<file path="src/rtl/wb_tlc_pkg.sv">
// Shared definitions for the two-master Wishbone arbiter: state encoding, CTI codes,
// default bus widths and the watchdog counter width helper.
package wb_tlc_pkg;

    localparam int unsigned WB_AW   = 32;
    localparam int unsigned WB_DW   = 16;
    localparam int unsigned WB_CTIW = 3;

    typedef enum logic [1:0] {
        ARB_IDLE = 2'd0,
        ARB_GNT0 = 2'd1,
        ARB_GNT1 = 2'd2
    } arb_state_e;

    localparam logic [WB_CTIW-1:0] CTI_CLASSIC = 3'b000;
    localparam logic [WB_CTIW-1:0] CTI_INCR    = 3'b010;
    localparam logic [WB_CTIW-1:0] CTI_EOB     = 3'b111;

    // Watchdog counter width: wide enough for the limit, clamped to 8..16 bits.
    function automatic int unsigned wdog_width(input int unsigned limit);
        int unsigned w;
        w = $clog2(limit + 1);
        if (w < 8)  w = 8;
        if (w > 16) w = 16;
        return w;
    endfunction

endpackage

</file>
<file path="src/rtl/wb_tlc_arb_if.sv">
// One Wishbone link (request + response) with master/slave views.
interface wb_tlc_arb_if #(
    parameter int unsigned AW = wb_tlc_pkg::WB_AW,
    parameter int unsigned DW = wb_tlc_pkg::WB_DW
) ();
    logic [AW-1:0]   adr;
    logic [DW-1:0]   dat_w;
    logic [DW-1:0]   dat_r;
    logic [2:0]      cti;
    logic [DW/8-1:0] sel;
    logic            we;
    logic            stb;
    logic            cyc;
    logic            lock;
    logic            ack;
    logic            err;

    modport master (
        output adr, dat_w, cti, sel, we, stb, cyc, lock,
        input  dat_r, ack, err
    );

    modport slave (
        input  adr, dat_w, cti, sel, we, stb, cyc, lock,
        output dat_r, ack, err
    );
endinterface

</file>
<file path="src/rtl/wb_tlc_arb_wdog.sv">
// Stalled-strobe watchdog: counts cycles with strobe high and no ack, and flags the
// cycle on which the stall reaches TIMEOUT_CYC.
module wb_tlc_arb_wdog
    import wb_tlc_pkg::*;
#(
    parameter int unsigned TIMEOUT_CYC = 255
) (
    input  logic wb_clk,
    input  logic rstn,
    input  logic i_stall,
    input  logic i_clr,
    output logic o_timeout_c
);
    localparam int unsigned CW = wdog_width(TIMEOUT_CYC);

    logic [CW-1:0] r_cnt;

    always_ff @(posedge wb_clk or negedge rstn) begin
        if (!rstn)        r_cnt <= '0;
        else if (i_clr)   r_cnt <= '0;
        else if (i_stall) r_cnt <= r_cnt + CW'(1);
    end

    // The current stalled cycle is the TIMEOUT_CYC-th one.
    assign o_timeout_c = i_stall & (r_cnt == CW'(TIMEOUT_CYC - 1));
endmodule

</file>
<file path="src/rtl/wb_tlc_arb.sv">
// Two-master round-robin Wishbone arbiter (PCIe TLC master 0, local/DMA master 1).
// Optional stalled-strobe timeout is built when WB_ARB_TIMEOUT_EN is defined.
module wb_tlc_arb
    import wb_tlc_pkg::*;
#(
    parameter int unsigned AW          = WB_AW,
    parameter int unsigned DW          = WB_DW,
    parameter int unsigned TIMEOUT_CYC = 255
) (
    input  logic                wb_clk,
    input  logic                rstn,
    wb_tlc_arb_if.slave         m0,
    wb_tlc_arb_if.slave         m1,
    wb_tlc_arb_if.master        s,
    output logic [1:0]          arb_state
);
    if (TIMEOUT_CYC < 2 || TIMEOUT_CYC > 65535) begin : g_bad_timeout
        $error("wb_tlc_arb: TIMEOUT_CYC out of range");
    end

    arb_state_e r_state;
    arb_state_e w_state_nxt;
    logic       r_last_gnt;
    logic       w_gnt0;
    logic       w_gnt1;
    logic       w_timeout;

    logic [AW-1:0]   w_adr;
    logic [DW-1:0]   w_dat;
    logic [2:0]      w_cti;
    logic [DW/8-1:0] w_sel;
    logic            w_we;
    logic            w_stb;
    logic            w_cyc;
    logic            w_lock;

    assign w_gnt0 = (r_state == ARB_GNT0);
    assign w_gnt1 = (r_state == ARB_GNT1);

    // State register; last_gnt records whoever was most recently granted.
    always_ff @(posedge wb_clk or negedge rstn) begin
        if (!rstn) begin
            r_state    <= ARB_IDLE;
            r_last_gnt <= 1'b1;
        end else begin
            r_state <= w_state_nxt;
            if (w_state_nxt == ARB_GNT0)      r_last_gnt <= 1'b0;
            else if (w_state_nxt == ARB_GNT1) r_last_gnt <= 1'b1;
        end
    end

    always_comb begin
        w_state_nxt = r_state;
        unique case (r_state)
            ARB_IDLE: begin
                if (m0.cyc && m1.cyc) w_state_nxt = r_last_gnt ? ARB_GNT0 : ARB_GNT1;
                else if (m0.cyc)      w_state_nxt = ARB_GNT0;
                else if (m1.cyc)      w_state_nxt = ARB_GNT1;
            end
            ARB_GNT0: begin
                if (!(m0.cyc || m0.lock)) w_state_nxt = m1.cyc ? ARB_GNT1 : ARB_IDLE;
            end
            ARB_GNT1: begin
                if (!(m1.cyc || m1.lock)) w_state_nxt = m0.cyc ? ARB_GNT0 : ARB_IDLE;
            end
            default: w_state_nxt = ARB_IDLE;
        endcase
        if (w_timeout) w_state_nxt = ARB_IDLE;
    end

    // Slave request mux: all zero while idle.
    always_comb begin
        w_adr  = '0;
        w_dat  = '0;
        w_cti  = '0;
        w_sel  = '0;
        w_we   = 1'b0;
        w_stb  = 1'b0;
        w_cyc  = 1'b0;
        w_lock = 1'b0;
        if (w_gnt0) begin
            w_adr  = m0.adr;
            w_dat  = m0.dat_w;
            w_cti  = m0.cti;
            w_sel  = m0.sel;
            w_we   = m0.we;
            w_stb  = m0.stb;
            w_cyc  = m0.cyc;
            w_lock = m0.lock;
        end else if (w_gnt1) begin
            w_adr  = m1.adr;
            w_dat  = m1.dat_w;
            w_cti  = m1.cti;
            w_sel  = m1.sel;
            w_we   = m1.we;
            w_stb  = m1.stb;
            w_cyc  = m1.cyc;
            w_lock = m1.lock;
        end
    end

    assign s.adr   = w_adr;
    assign s.dat_w = w_dat;
    assign s.cti   = w_cti;
    assign s.sel   = w_sel;
    assign s.we    = w_we;
    assign s.stb   = w_stb;
    assign s.cyc   = w_cyc;
    assign s.lock  = w_lock;

    assign m0.ack   = s.ack & w_gnt0 & m0.stb;
    assign m1.ack   = s.ack & w_gnt1 & m1.stb;
    assign m0.dat_r = s.dat_r;
    assign m1.dat_r = s.dat_r;
    assign arb_state = r_state;

`ifdef WB_ARB_TIMEOUT_EN
    logic r_err0;
    logic r_err1;

    wb_tlc_arb_wdog #(
        .TIMEOUT_CYC (TIMEOUT_CYC)
    ) u_wdog (
        .wb_clk      (wb_clk),
        .rstn        (rstn),
        .i_stall     (w_stb & ~s.ack),
        .i_clr       (s.ack | (w_state_nxt != r_state)),
        .o_timeout_c (w_timeout)
    );

    // Error pulse lands on the same edge that forces the FSM back to idle.
    always_ff @(posedge wb_clk or negedge rstn) begin
        if (!rstn) begin
            r_err0 <= 1'b0;
            r_err1 <= 1'b0;
        end else begin
            r_err0 <= w_timeout & w_gnt0;
            r_err1 <= w_timeout & w_gnt1;
        end
    end

    assign m0.err = r_err0;
    assign m1.err = r_err1;
`else
    assign w_timeout = 1'b0;
    assign m0.err    = 1'b0;
    assign m1.err    = 1'b0;
`endif
endmodule
</file>
<file path="src/flat_wrapper.sv">
// flat-port wrapper written by rule: the top's interface ports become plain ports
module wb_tlc_arb_flat import wb_tlc_pkg::*;
#(
    parameter int unsigned AW          = WB_AW,
    parameter int unsigned DW          = WB_DW,
    parameter int unsigned TIMEOUT_CYC = 255
)
  (wb_clk, rstn, arb_state, m0_adr, m0_dat_w, m0_cti, m0_sel, m0_we, m0_stb, m0_cyc, m0_lock, m0_dat_r, m0_ack, m0_err, m1_adr, m1_dat_w, m1_cti, m1_sel, m1_we, m1_stb, m1_cyc, m1_lock, m1_dat_r, m1_ack, m1_err, s_adr, s_dat_w, s_cti, s_sel, s_we, s_stb, s_cyc, s_lock, s_dat_r, s_ack, s_err);
  wb_tlc_arb_if #(.AW(AW), .DW(DW)) m0_i ();
  wb_tlc_arb_if #(.AW(AW), .DW(DW)) m1_i ();
  wb_tlc_arb_if #(.AW(AW), .DW(DW)) s_i ();
  input  logic wb_clk;
  input  logic rstn;
  output logic [1:0] arb_state;
  input wire logic [$bits(m0_i.adr)-1:0] m0_adr;
  input wire logic [$bits(m0_i.dat_w)-1:0] m0_dat_w;
  input wire logic [$bits(m0_i.cti)-1:0] m0_cti;
  input wire logic [$bits(m0_i.sel)-1:0] m0_sel;
  input wire logic [$bits(m0_i.we)-1:0] m0_we;
  input wire logic [$bits(m0_i.stb)-1:0] m0_stb;
  input wire logic [$bits(m0_i.cyc)-1:0] m0_cyc;
  input wire logic [$bits(m0_i.lock)-1:0] m0_lock;
  output wire logic [$bits(m0_i.dat_r)-1:0] m0_dat_r;
  output wire logic [$bits(m0_i.ack)-1:0] m0_ack;
  output wire logic [$bits(m0_i.err)-1:0] m0_err;
  input wire logic [$bits(m1_i.adr)-1:0] m1_adr;
  input wire logic [$bits(m1_i.dat_w)-1:0] m1_dat_w;
  input wire logic [$bits(m1_i.cti)-1:0] m1_cti;
  input wire logic [$bits(m1_i.sel)-1:0] m1_sel;
  input wire logic [$bits(m1_i.we)-1:0] m1_we;
  input wire logic [$bits(m1_i.stb)-1:0] m1_stb;
  input wire logic [$bits(m1_i.cyc)-1:0] m1_cyc;
  input wire logic [$bits(m1_i.lock)-1:0] m1_lock;
  output wire logic [$bits(m1_i.dat_r)-1:0] m1_dat_r;
  output wire logic [$bits(m1_i.ack)-1:0] m1_ack;
  output wire logic [$bits(m1_i.err)-1:0] m1_err;
  output wire logic [$bits(s_i.adr)-1:0] s_adr;
  output wire logic [$bits(s_i.dat_w)-1:0] s_dat_w;
  output wire logic [$bits(s_i.cti)-1:0] s_cti;
  output wire logic [$bits(s_i.sel)-1:0] s_sel;
  output wire logic [$bits(s_i.we)-1:0] s_we;
  output wire logic [$bits(s_i.stb)-1:0] s_stb;
  output wire logic [$bits(s_i.cyc)-1:0] s_cyc;
  output wire logic [$bits(s_i.lock)-1:0] s_lock;
  input wire logic [$bits(s_i.dat_r)-1:0] s_dat_r;
  input wire logic [$bits(s_i.ack)-1:0] s_ack;
  input wire logic [$bits(s_i.err)-1:0] s_err;
  assign m0_i.adr = m0_adr;
  assign m0_i.dat_w = m0_dat_w;
  assign m0_i.cti = m0_cti;
  assign m0_i.sel = m0_sel;
  assign m0_i.we = m0_we;
  assign m0_i.stb = m0_stb;
  assign m0_i.cyc = m0_cyc;
  assign m0_i.lock = m0_lock;
  assign m0_dat_r = m0_i.dat_r;
  assign m0_ack = m0_i.ack;
  assign m0_err = m0_i.err;
  assign m1_i.adr = m1_adr;
  assign m1_i.dat_w = m1_dat_w;
  assign m1_i.cti = m1_cti;
  assign m1_i.sel = m1_sel;
  assign m1_i.we = m1_we;
  assign m1_i.stb = m1_stb;
  assign m1_i.cyc = m1_cyc;
  assign m1_i.lock = m1_lock;
  assign m1_dat_r = m1_i.dat_r;
  assign m1_ack = m1_i.ack;
  assign m1_err = m1_i.err;
  assign s_adr = s_i.adr;
  assign s_dat_w = s_i.dat_w;
  assign s_cti = s_i.cti;
  assign s_sel = s_i.sel;
  assign s_we = s_i.we;
  assign s_stb = s_i.stb;
  assign s_cyc = s_i.cyc;
  assign s_lock = s_i.lock;
  assign s_i.dat_r = s_dat_r;
  assign s_i.ack = s_ack;
  assign s_i.err = s_err;
  wb_tlc_arb #(.AW(AW), .DW(DW), .TIMEOUT_CYC(TIMEOUT_CYC)) u_core (.wb_clk(wb_clk), .rstn(rstn), .m0(m0_i), .m1(m1_i), .s(s_i), .arb_state(arb_state));
endmodule
</file>
<file path="config.mk">
export PLATFORM = ihp-sg13g2
export DESIGN_NAME = wb_tlc_arb_flat
export DESIGN_NICKNAME = d
export VERILOG_FILES = /design/src/rtl/wb_tlc_pkg.sv /design/src/rtl/wb_tlc_arb_if.sv /design/src/rtl/wb_tlc_arb_wdog.sv /design/src/rtl/wb_tlc_arb.sv /design/src/flat_wrapper.sv
export SDC_FILE = /design/constraint.sdc
export NUM_CORES = 1
export LEC_CHECK = 0
export BUFFER_PORTS_ARGS = -buffer_cell sg13g2_buf_2
export CELL_PAD_IN_SITES_DETAIL_PLACEMENT = 1
export CELL_PAD_IN_SITES_GLOBAL_PLACEMENT = 2
export CORE_MARGIN = 20
export CORE_UTILIZATION = 10
export CTS_BUF_LIST = sg13g2_buf_4 sg13g2_buf_8
export CTS_CLUSTER_DIAMETER = 80
export DETAILED_ROUTE_END_ITERATION = 8
export PLACE_DENSITY = 0.84
export SLEW_MARGIN = 20
export SYNTH_ARGS = -nofsm -noshare
export SYNTH_HDL_FRONTEND = slang
export SYNTH_SLANG_ARGS = --single-unit
</file>
<file path="constraint.sdc">
create_clock -name wb_clk -period 0.81 [get_ports wb_clk]
set_input_delay 0.081 -clock wb_clk [delete_from_list [all_inputs] [get_ports wb_clk]]
set_output_delay 0.081 -clock wb_clk [all_outputs]
set_load 0.005 [all_outputs]
</file>
==> impl_summary.md, run 1 <==
Outcome
The run finished, with violations left. The final reports fail on negative setup slack.

Finish
The fraction of layout cells with a size suffix above 1 is 0.590. Summing all flip-flop and latch instances after layout gives 151 µm². The number of antenna diodes in the final layout is 0. The synthesis-to-layout area growth is 111%. The area of combinational cells with multiple inputs is 822 µm². The post-route non-filler standard cell count is 363. The post-route core utilization is 0.220.

The layout net count is 498. The filler cells instantiated in the layout total 1,391.

Clock tree
No sink is reached through more buffers than the 2 on the longest clock path. The cell at the root of the clock tree is buf_4. CTS built an H-tree with a depth of 1. TritonCTS built the clock tree. Buffers inserted during clock tree synthesis total 3. The later-pin clock latency in the skew report is 0.15 ns.

Clock tree synthesis found a total of 3 sinks. The clock-pin transition on the worst setup and hold timing paths is approximately 0.03 ns.

Timing
The final-report setup violation count is 62. The worst max-slew margin expressed relative to the limit is 0.940. The setup slack of the critical path after layout is -0.199 ns. Adding up every negative setup slack in the final design gives -10.25 ns. The number of endpoints with negative hold slack in the final report is 0. The max-fanout violation count is 0. Counting I/O delays and the setup requirement, the final critical path takes 1.01 ns. The highest achievable clock rate is 991 MHz. The clock arrives with 0.000395 ns of skew.

The final number of max-transition violations is 0. Setup repair after global routing could not meet its margin everywhere. The final period utilization is 1.25. The worst-case hold slack is 0.115 ns.

For the pin with the worst max-slew slack, the measured transition is about 0.15 ns.

Synth
Sorting the synthesized cells by area gives the leading types as a22oi_1 (36%), inv_1 (17%), buf_1 (14%). Synthesis inferred 3 register bits. For this run, the number of Yosys warnings is 1. The share of synthesized area in the top cell type comes to 0.359.

The dominant synthesized flop cell is dfrbpq_1. The share of the Yosys chip area taken by registers is 0.0823. By count the netlist is led by a22oi_1 (59), inv_1 (57), buf_1 (34). Yosys instantiated no cell more often than a22oi_1.

Counting every instance in the synthesized netlist gives 185. The average instance area after synthesis is between 9 and 10 µm². a22oi_1 takes more of the synthesized area than any other cell. The chip area line in the Yosys stat output reads about 1800 µm². Summing every instance area after synthesis gives 1790 µm².

Counting distinct cell types in the post-synthesis netlist gives 18.

Global route
The Metal4 routing resource usage after global routing is 0.00164. The combined global-route utilization of all metal layers is 0.0467. Entering global routing, the biggest net connects 9 pins. The number of global-route vias before repair is 1,919.

The first-pass GRT wire length is approximately 15,000 µm. The overflow left after global routing is 0. The global-route track usage on Metal3 is 0.0693. The routing usage on Metal2 is 0.122. The busiest layer in global routing is Metal2.

The number of antenna violations at the first check in global routing is 0.

Power and ir drop
The largest voltage drop on the vdd net is 6540 µV. Of the total power, combinational logic draws 0.890. The power share of the clock group is 0.039.

The power density over the cells is 1280 nW/µm². Of the total power, registers draw 0.071. The total power of the final layout is roughly 0.0048 W. In this run the static leakage power is 830 nW. The switching portion of total power is 0.375. Summed over all nets, the switching power comes to 0.00181 W.

Internal power comes to between 0.003 and 0.004 W.

Placed design
The global placer's final weighted congestion is 0.634. The total of buffers placed on input and output ports is 177. Once placement completed, the tool counted placed cells totaling 345. Detailed placement finished with a half-perimeter wire length of 9920 µm.

Route
The mean routed wirelength per cell is about 30 µm. Wires add up to 10,900 µm. The detailed-route vias per instance is between 4 and 5. For this run, design rule violations remaining after detail routing come to 0.

The violation count after the first detailed-routing iteration is 56. The total number of vias is about 1,800. The count of TritonRoute iterations in the first routing pass is 4. The detail route stage leaves a number of antenna-violating nets equal to 0.

Floorplanning
During tapcell insertion the tool placed 0 well taps. The x dimension of the die is 174 µm. Measured along the y axis, the die boundary spans 174 µm. The initial cell density of the core is 0.104. The full die area is approximately 30,000 µm². The region available for standard cell placement spans 17,100 µm². The floorplan has 34 rows. 229 I/O pins were placed.

Setup path
The critical path start-end classification is register to output port. The arrival time at the worst endpoint is 0.93 ns. STA classifies the critical path endpoint as an output port. For flop-to-flop paths, the worst setup slack is -0.10 ns. The highest fanout seen on the critical path is 8. The endpoint identified for the worst register-to-register timing path is u_core.r_last_gnt. The start of the worst register-to-register path is u_core.arb_state[1]. The worst setup path is launched from a register.

The count of cells along the worst register-to-register path is 6. Walking the worst path, the cells encountered are nor2b_2 -> buf_8 -> buf_2 -> a22oi_1 -> inv_1 -> buf_2. The cell that appears most often on the critical path is buf_2. The buffer and inverter count on the worst path is 4. Data on the critical path is required at its endpoint by 0.73 ns. The largest stage delay on the critical path is about 0.18 ns. The cell family contributing the most delay on the critical path is buffers and inverters. The cell with the largest stage delay on the worst path is dfrbpq_2.

Hold path
The path class of the tightest hold or removal check is input pin to async pin.

Flow run
The max capacitance violation total is 0.
layout make-up:
class | instances | area share
inverter | 57 | 0.0821
sequential | 3 | 0.0398
timing repair buffer | 220 | 0.644
tie | 2 | 0.00384
clock inverter | 1 | 0.00144
clock buffer | 3 | 0.0115
multi-input combinational | 77 | 0.217
cell usage in the layout (no fill, tap or decap):
master	instances
a22oi_1	59
and3_1	2
buf_1	15
buf_16	6
buf_2	182
buf_4	3
buf_8	17
dfrbpq_1	1
dfrbpq_2	2
inv_1	58
nand2_1	1
nand2b_1	2
nand3_1	2
nor2_1	2
nor2b_1	1
nor2b_2	4
o21ai_1	2
or2_1	2
tielo	2
kinds of logic (layout without fill, tap and decap cells):
logic type | Yosys count | in the layout | share of synthesized area
flip-flops | 3 | 3 | 0.0823
buffers and inverters | 104 | 281 | 0.458
AO/OA/AOI/OAI | 61 | 61 | 0.369
other | 1 | 2 | 0.00407
AND/OR/NAND/NOR | 16 | 16 | 0.0864
power by group through the flow:
stage / clock network [W] / logic (W) / registers [W]
4_1_cts: 0.000193 / 0.00433 / 0.000340
3_5_place_dp: 0 / 0.00353 / 0.000342
5_1_grt: 0.000204 / 0.00466 / 0.000347
6_report: 0.000188 / 0.00429 / 0.000341
3_3_place_gp: 0 / 0.00346 / 0.000336
2_1_floorplan: 0 / 0.00169 / 0.000348
registers in the layout (all words and copies together), names as in the netlist:
register           flops
u_core.r_last_gnt      1
u_core.arb_state       2
metrics by stage:
stage          setup slack, ns  instance area (µm²)
6_report                -0.199                 3780
5_1_grt                 -0.279                 3780
4_1_cts                 -0.220                 3760
3_5_place_dp           -0.0790                 3330
3_3_place_gp           -0.0510                 3330
2_1_floorplan           0.0301                 1790
routing by layer:
layer | routed length [µm] | share of wire
Metal2 | 6260 | 0.57
Metal3 | 4510 | 0.41
Metal4 | 156 | 0.014
Metal5 | 0 | 0
worst max-delay path by stage:
| stage | startpoint | cells past startpoint | slack [ns] | to |
|---|---|---|---|---|
| final | u_core.arb_state[1] | 6 | -0.20 | s_adr[26] |
| after global routing | u_core.arb_state[1] | 7 | -0.28 | s_dat_w[0] |
| after CTS | u_core.arb_state[1] | 7 | -0.22 | s_dat_w[0] |
| after detailed placement | u_core.arb_state[1] | 6 | -0.08 | s_adr[16] |
| after global placement | u_core.arb_state[1] | 6 | -0.05 | s_adr[10] |
| after floorplan | u_core.arb_state[1] | 5 | 0.03 | m1_ack |
repair_timing:
item	CTS	global route
setup endpoints to repair	62	62
setup buffers	12	3
hold buffers	0	0
gates resized for setup	27	3
pin swaps	51	18
No activity file was read; power rests on OpenSTA's default activity.
==> run 2, diff against run 1 <==
- CORE_MARGIN: 20 -> not set
==> run 2 against run 1 <==
Critical path type unchanged. Cell area increased by 4.8%. The flow still finishes with violations (negative setup slack). Cell count fell by 1.7%. Setup slack got worse by 0.0056 ns.
==> impl_summary.md, run 2 (same netlist as run 1, synthesis figures left out) <==
Timing
The number of endpoints with negative hold slack in the final report is 0 (unchanged). The final sum of negative setup slack is -10.47 ns (-0.223 ns). The final number of max-transition violations is 0 (unchanged).

The final critical-path required period came to 1.01 ns (+0.00563 ns). The slew at the pin closest to its max-slew limit is 0.139 ns (-0.0111 ns). The worst max-slew margin expressed relative to the limit is 0.944 (+0.00444). The final period utilization was 1.25 (+0.00695). The max-fanout violation count was 0 (unchanged). The highest achievable clock rate is 985 MHz (-0.55%). Setup repair after global routing could not meet its margin everywhere. The final-report setup violation count is 62 (unchanged). The final setup skew is 0.000293 ns (-0.000102 ns). The setup slack of the critical path after layout is -0.205 ns (-0.00563 ns).

Outcome
The flow ran to the end, but the final reports show violations. The checks that failed: negative setup slack.

Clock tree
TritonCTS built the clock tree. The tree is rooted in a buf_4. The total clock buffers created by CTS is 3 (unchanged). The maximum root-to-sink buffer count was 2 (unchanged). The later-pin clock latency in the skew report is 0.15 ns (about the same). The clock-pin transition on the worst setup and hold timing paths is 0.03 ns (about the same). The number of sinks handled by clock tree synthesis is 3 (unchanged).

The number of levels the H-tree was split into is 1 (unchanged).

Finish
The filler cell count in the final layout came to 1,352 (-2.8%). The number of flip-flops in the largest register is 2 (unchanged). Leaving out fill and tap cells, the most frequent cells in the layout are buf_2 (180), a22oi_1 (59), inv_1 (58). The layout net count is 492 (-1.2%). The post-route non-filler standard cell count was 357 (-1.7%). The synthesis-to-layout area growth is 122%. Leaving out fill and tap cells, the most frequent cell in the layout is buf_2. The antenna diode count came to 0 (unchanged). The fraction of layout cells with a size suffix above 1 was 0.605 (+0.0155).

Floorplanning
The count of boundary I/O pins was 229 (unchanged). The height of the die is 169 µm (-2.9%). The initial cell density of the core is 0.105 (+0.000376). The total core area was 17,100 µm² (-0.36%). The x dimension of the die is 169 µm (-2.9%). The full die area is 28,500 µm² (-5.7%).

The site row count is 34 (unchanged). The number of well-tap cells placed is 0 (unchanged).

Power and ir drop
The power share of the clock group came to 0.036 (-0.003). The sequential fraction of design power was 0.064 (-0.007). The switching portion of total power came to 0.356 (-0.0192). The cell-internal power came to 0.00342 W (+14%). The power density over the cells is 1340 nW/µm² (+5.1%). The share of total power in combinational logic is 0.900 (+0.010). The reported net switching power is 0.00189 W (+4.6%). The static leakage is 826 nW (-0.48%).

The largest voltage drop on the vdd net is 7940 µV (+22%).

Setup path
The highest fanout seen on the critical path is 7 (-1). The endpoint identified for the worst register-to-register timing path is u_core.r_last_gnt. The critical path start-end classification is register to output port.

The worst setup path is captured at an output port. The worst register-to-register path begins at u_core.arb_state[1]. The setup slack of the worst register-to-register path is -0.11 ns (about the same). The startpoint type of the worst setup path is a register. The arrival time at the worst endpoint is 0.93 ns (about the same). The count of cells along the worst register-to-register path is 7 (+1). The required time at the worst-slack endpoint is 0.73 ns (about the same).

Placed design
The global placer's final weighted congestion was 0.526 (-17%). The number of cells in the design after placement is 344 (-0.29%). The detailed-placement wirelength estimate is 9500 µm (-4.3%).

The total of buffers placed on input and output ports is 177 (unchanged).

Global route
The maximum number of pins on one net before global-route repair came to 9 (unchanged). The combined global-route utilization of all metal layers is 0.0470 (+0.000255). The first-pass GRT wire length came to 14,900 µm (-3.8%). The number of antenna violations at the first check in global routing is 0 (unchanged).

The number of global-route vias before repair is 1,879 (-2.1%). The overflow left after global routing came to 0 (unchanged).

Hold path
The worst hold path belongs to the class input pin to async pin.

Route
The count of TritonRoute iterations in the first routing pass came to 4 (unchanged). The detailed-route vias per instance was 4.96 (+2.8%). The mean routed wirelength per cell is 30.0 µm (-0.19%). The total number of vias came to 1,771 (+1.1%).

The total routed wirelength is 10,700 µm (-1.8%). The residual antenna-violating net count after detailed routing is 0 (unchanged). The violation count after the first detailed-routing iteration is 104 (+86%). The DRC violations left is 0 (unchanged).

Flow run
The max capacitance violation total is 0 (unchanged).
==> run 2: cell count changes in the layout (fill, tap and decap cells not counted) <==
cell and delta:
buf_1 -9, buf_16 +7, buf_2 -2, buf_8 -2
nor2b_1 +1, nor2b_2 -1
==> run 2: power groups by stage <==
stage                     Sequential [W]  Clock, W  Combinational [W]
after detailed placement        0.000339         0            0.00351
final                           0.000339  0.000191            0.00478
after global routing            0.000346  0.000207            0.00512
after CTS                       0.000339  0.000194            0.00454
after global placement          0.000332         0            0.00342
after floorplan                 0.000348         0            0.00169
==> run 2: timing repair <==
item | 4_1_cts | 5_1_grt
hold endpoints to repair | 0 | 0
hold buffers | 0 | 0
setup buffers | 8 | 2
gates resized for setup | 34 | 9
setup endpoints to repair | 62 | 62
pin swaps | 42 | 27
==> run 2: layout make-up <==
type                    count  area, µm²  area share
clock buffers               3       43.5      0.0110
clock inverters             1       5.44     0.00137
inverters                  57        310      0.0783
multi-input cells          77        818       0.207
flip-flops and latches      3        151      0.0380
tie cells                   2       14.5     0.00366
repair buffers            214       2620       0.661
==> run 2: through the flow <==
stage / cell area (µm²) / worst slack, ns / total power [W] / util / hold WS (ns)
global placement: 3320 / -0.0474 / 0.00376 / 0.194 / 0.162
global route: 3960 / -0.284 / 0.00567 / 0.232 / 0.106
finish: 3960 / -0.205 / 0.00531 / 0.232 / 0.108
CTS: 3830 / -0.210 / 0.00507 / 0.224 / 0.105
floorplan: 1790 / 0.0301 / 0.00204 / - / 0.178
detailed placement: 3320 / -0.216 / 0.00385 / 0.195 / 0.162
==> run 2: how the worst max path moves through the flow <==
stage                            end           startpoint
after CTS                  s_adr[30]  u_core.arb_state[1]
after global routing       s_adr[30]  u_core.arb_state[1]
after floorplan               m1_ack  u_core.arb_state[1]
final                      s_adr[30]  u_core.arb_state[1]
after global placement     s_adr[17]  u_core.arb_state[1]
after detailed placement  s_dat_w[1]  u_core.arb_state[1]
==> run 2: worst max-delay path: stages (launching register included) <==
cell and delay (ns):
dfrbpq_2 0.18, buf_2 0.07, nor2b_2 0.12, buf_8 0.13, buf_16 0.08, a22oi_1 0.07
inv_1 0.04, buf_2 0.08
==> run 2: per-layer routing <==
layer,track usage,vias up,share of wire,wire length (µm)
Metal1,-,924,-,-
Metal2,0.130,825,0.62,6600
Metal3,0.0640,22,0.37,3990
Metal4,0.00144,0,0.012,134
Metal5,0,-,0,0
==> run 3, diff against run 2 <==
- CELL_PAD_IN_SITES_DETAIL_PLACEMENT: 1 -> 0
- CELL_PAD_IN_SITES_GLOBAL_PLACEMENT: 2 -> 1
- CORE_UTILIZATION: 10 -> 15
- PLACE_DENSITY: 0.84 -> 0.86
==> run 3 against run 2 <==
The flow still finishes with violations (negative setup slack). Register-to-register slack lost 0.03 ns. Clock power is essentially flat. Core utilization grew 9.3 points. Largest cell class unchanged. Largest power group unchanged.
==> impl_summary.md, run 3 (same netlist as run 1, synthesis figures left out) <==
Outcome
The run finished, with violations left. The final reports fail on negative setup slack.

Floorplanning
The number of well-tap cells placed is 0 (unchanged). The height of the die was 144 µm (-15%). The site row count was 28 (-18%). The total core area is 11,500 µm² (-33%). The initial cell density of the core is 0.156 (+0.0511). The count of boundary I/O pins is 229 (unchanged).

The full die area is 20,800 µm² (-27%). The x dimension of the die is 144 µm (-15%).

Power and ir drop
The power share of the clock group is 0.040 (+0.004). The sequential fraction of design power is 0.073 (+0.009). The total power of the final layout is 0.00465 W (-12%).

The share of total power in combinational logic was 0.887 (-0.013). The switching portion of total power was 0.373 (+0.0164). The reported net switching power was 0.00173 W (-8.4%). The largest voltage drop on the vdd net is 17,700 µV (+120%). The static leakage is 513 nW (-38%). The power density over the cells is 1250 nW/µm² (-7.1%). The cell-internal power was 0.00292 W (-15%).

Finish
The number of flip-flops in the largest register was 2 (unchanged). The fraction of layout cells with a size suffix above 1 is 0.581 (-0.0238). The final design instance area without fill is 3730 µm² (-5.8%). Leaving out fill and tap cells, the most frequent cell in the layout is buf_2. The antenna diode count was 0 (unchanged). The layout net count was 498 (+1.2%). Relative to the synthesized area, the layout overhead comes to 109%. In the layout the commonest cells are buf_2 (182), a22oi_1 (59), inv_1 (58).

Hold path
The classification of the worst-slack hold path is input pin to async pin.

Timing
The number of endpoints with negative hold slack in the final report is 0 (unchanged). The highest achievable clock rate is 980 MHz (-0.53%). The final sum of negative setup slack came to -10.47 ns (+0.00150 ns). The worst max-slew margin expressed relative to the limit is 0.941 (-0.00309). The final number of max-transition violations is 0 (unchanged). The worst-case hold slack came to 0.117 ns (+0.00896 ns). The setup slack of the critical path after layout is -0.210 ns (-0.00539 ns).

The slew at the pin closest to its max-slew limit was 0.147 ns (+0.00775 ns). The final setup skew is 0.00171 ns (+0.00142 ns). The final period utilization is 1.26 (+0.00666). Setup repair after global routing could not meet its margin everywhere.

The max-fanout violation count is 0 (unchanged). The final-report setup violation count is 62 (unchanged). The final critical-path required period came to 1.02 ns (+0.00539 ns).

Clock tree
The clock-pin transition on the worst setup and hold timing paths is 0.03 ns (about the same). The maximum root-to-sink buffer count is 2 (unchanged). The number of hold-repair buffers added at the cts stage came to 0 (unchanged).

The number of levels the H-tree was split into is 1 (unchanged). The total clock buffers created by CTS is 3 (unchanged). CTS placed an instance of buf_4 at the clock tree root. The number of sinks handled by clock tree synthesis is 3 (unchanged). The CTS tree is done.

The later-pin clock latency in the skew report came to 0.15 ns (about the same).

Placed design
The total placed instance area is 3360 µm² (+1.0%). The detailed-placement wirelength estimate is 8250 µm (-13%). The global placer's final weighted congestion is 0.601 (+14%). The total of buffers placed on input and output ports is 177 (unchanged).

The pre-CTS worst setup slack came to -0.114 ns (+0.102 ns).

Route
The residual antenna-violating net count after detailed routing is 0 (unchanged). The total number of vias is 1,726 (-2.5%). The count of TritonRoute iterations in the first routing pass was 4 (unchanged). The total routed wirelength is 9320 µm (-13%).

The mean routed wirelength per cell came to 25.7 µm (-15%). The violation count after the first detailed-routing iteration was 48 (-54%). The DRC violations left came to 0 (unchanged). The detailed-route vias per instance came to 4.75 (-4.2%).

Setup path
The highest fanout seen on the critical path is 8 (+1). The arrival time at the worst endpoint is 0.94 ns (about the same). The startpoint type of the worst setup path is a register. The critical path start-end classification is register to output port. The required time at the worst-slack endpoint is 0.73 ns (about the same). STA classifies the critical path endpoint as an output port.

Global route
The maximum number of pins on one net before global-route repair was 9 (unchanged). The overflow left after global routing was 0 (unchanged). The number of global-route vias before repair is 1,791 (-4.7%). The number of antenna violations at the first check in global routing is 0 (unchanged).

The combined global-route utilization of all metal layers is 0.0574 (+0.0104). The first-pass GRT wire length was 13,600 µm (-9.0%).

Flow run
The max capacitance violation total is 0 (unchanged).
==> run 3: cell types whose count changed in the layout (fill, tap and decap cells not counted) <==
cell    before  now
buf_1        6   17
buf_16      13    6
buf_2      180  182
buf_4        3    4
buf_8       15   14
==> run 3: what timing repair did <==
action,CTS,global route
endpoints found under the setup margin,62,62
resized for setup,16,10
pin swaps,38,20
setup buffers,7,3
==> run 3: cell type report <==
type / count / area, µm²
fillers: 821 / 7750
flip-flops and latches: 3 / 151
multi-input cells: 77 / 818
tie cells: 2 / 14.5
clock buffers: 3 / 43.5
repair buffers: 220 / 2390
clock inverters: 1 / 5.44
inverters: 57 / 310
==> run 3: critical path, cell delays in order, from the launching register on <==
cell and delay, ns:
dfrbpq_2 0.19, nor2b_2 0.18, buf_8 0.14, buf_16 0.08
a22oi_1 0.07, inv_1 0.05, buf_2 0.08
==> run 3: path summary, 6_finish.rpt <==
kind,startpoint,to,slack (ns),depth (start not counted)
hold reg to reg,u_core.r_last_gnt,u_core.r_last_gnt,0.33,2
min in group wb_clk,m0_cyc,u_core.arb_state[0],0.16,3
setup reg to reg,u_core.arb_state[1],u_core.r_last_gnt,-0.14,7
hold / removal,rstn,u_core.arb_state[1],0.12,1
max in group asynchronous,rstn,u_core.arb_state[0],0.67,1
setup / recovery,u_core.arb_state[1],s_adr[19],-0.21,6
==> run 3: power groups by stage <==
stage	Sequential [W]	Combinational, W	Clock (W)
after floorplan	0.000348	0.00169	0
after global placement	0.000334	0.00339	0
after detailed placement	0.000336	0.00343	0
after CTS	0.000335	0.00393	0.000191
after global routing	0.000346	0.00448	0.000200
final	0.000340	0.00413	0.000188
==> run 3: metal layers <==
metal   up-vias  routed length, µm  track usage
Metal2      766               5290        0.147
Metal4        0                131     0.000438
Metal5        -                  0            0
Metal3       26               3900       0.0889
Metal1      934                  -            -
==> run 3: per-stage QoR <==
| stage | util | std cells |
|---|---|---|
| final | 0.325 | 363 |
| after global routing | 0.325 | 363 |
| after CTS | 0.317 | 361 |
| after detailed placement | 0.293 | 351 |
| after global placement | 0.293 | 351 |
| after floorplan | - | 186 |
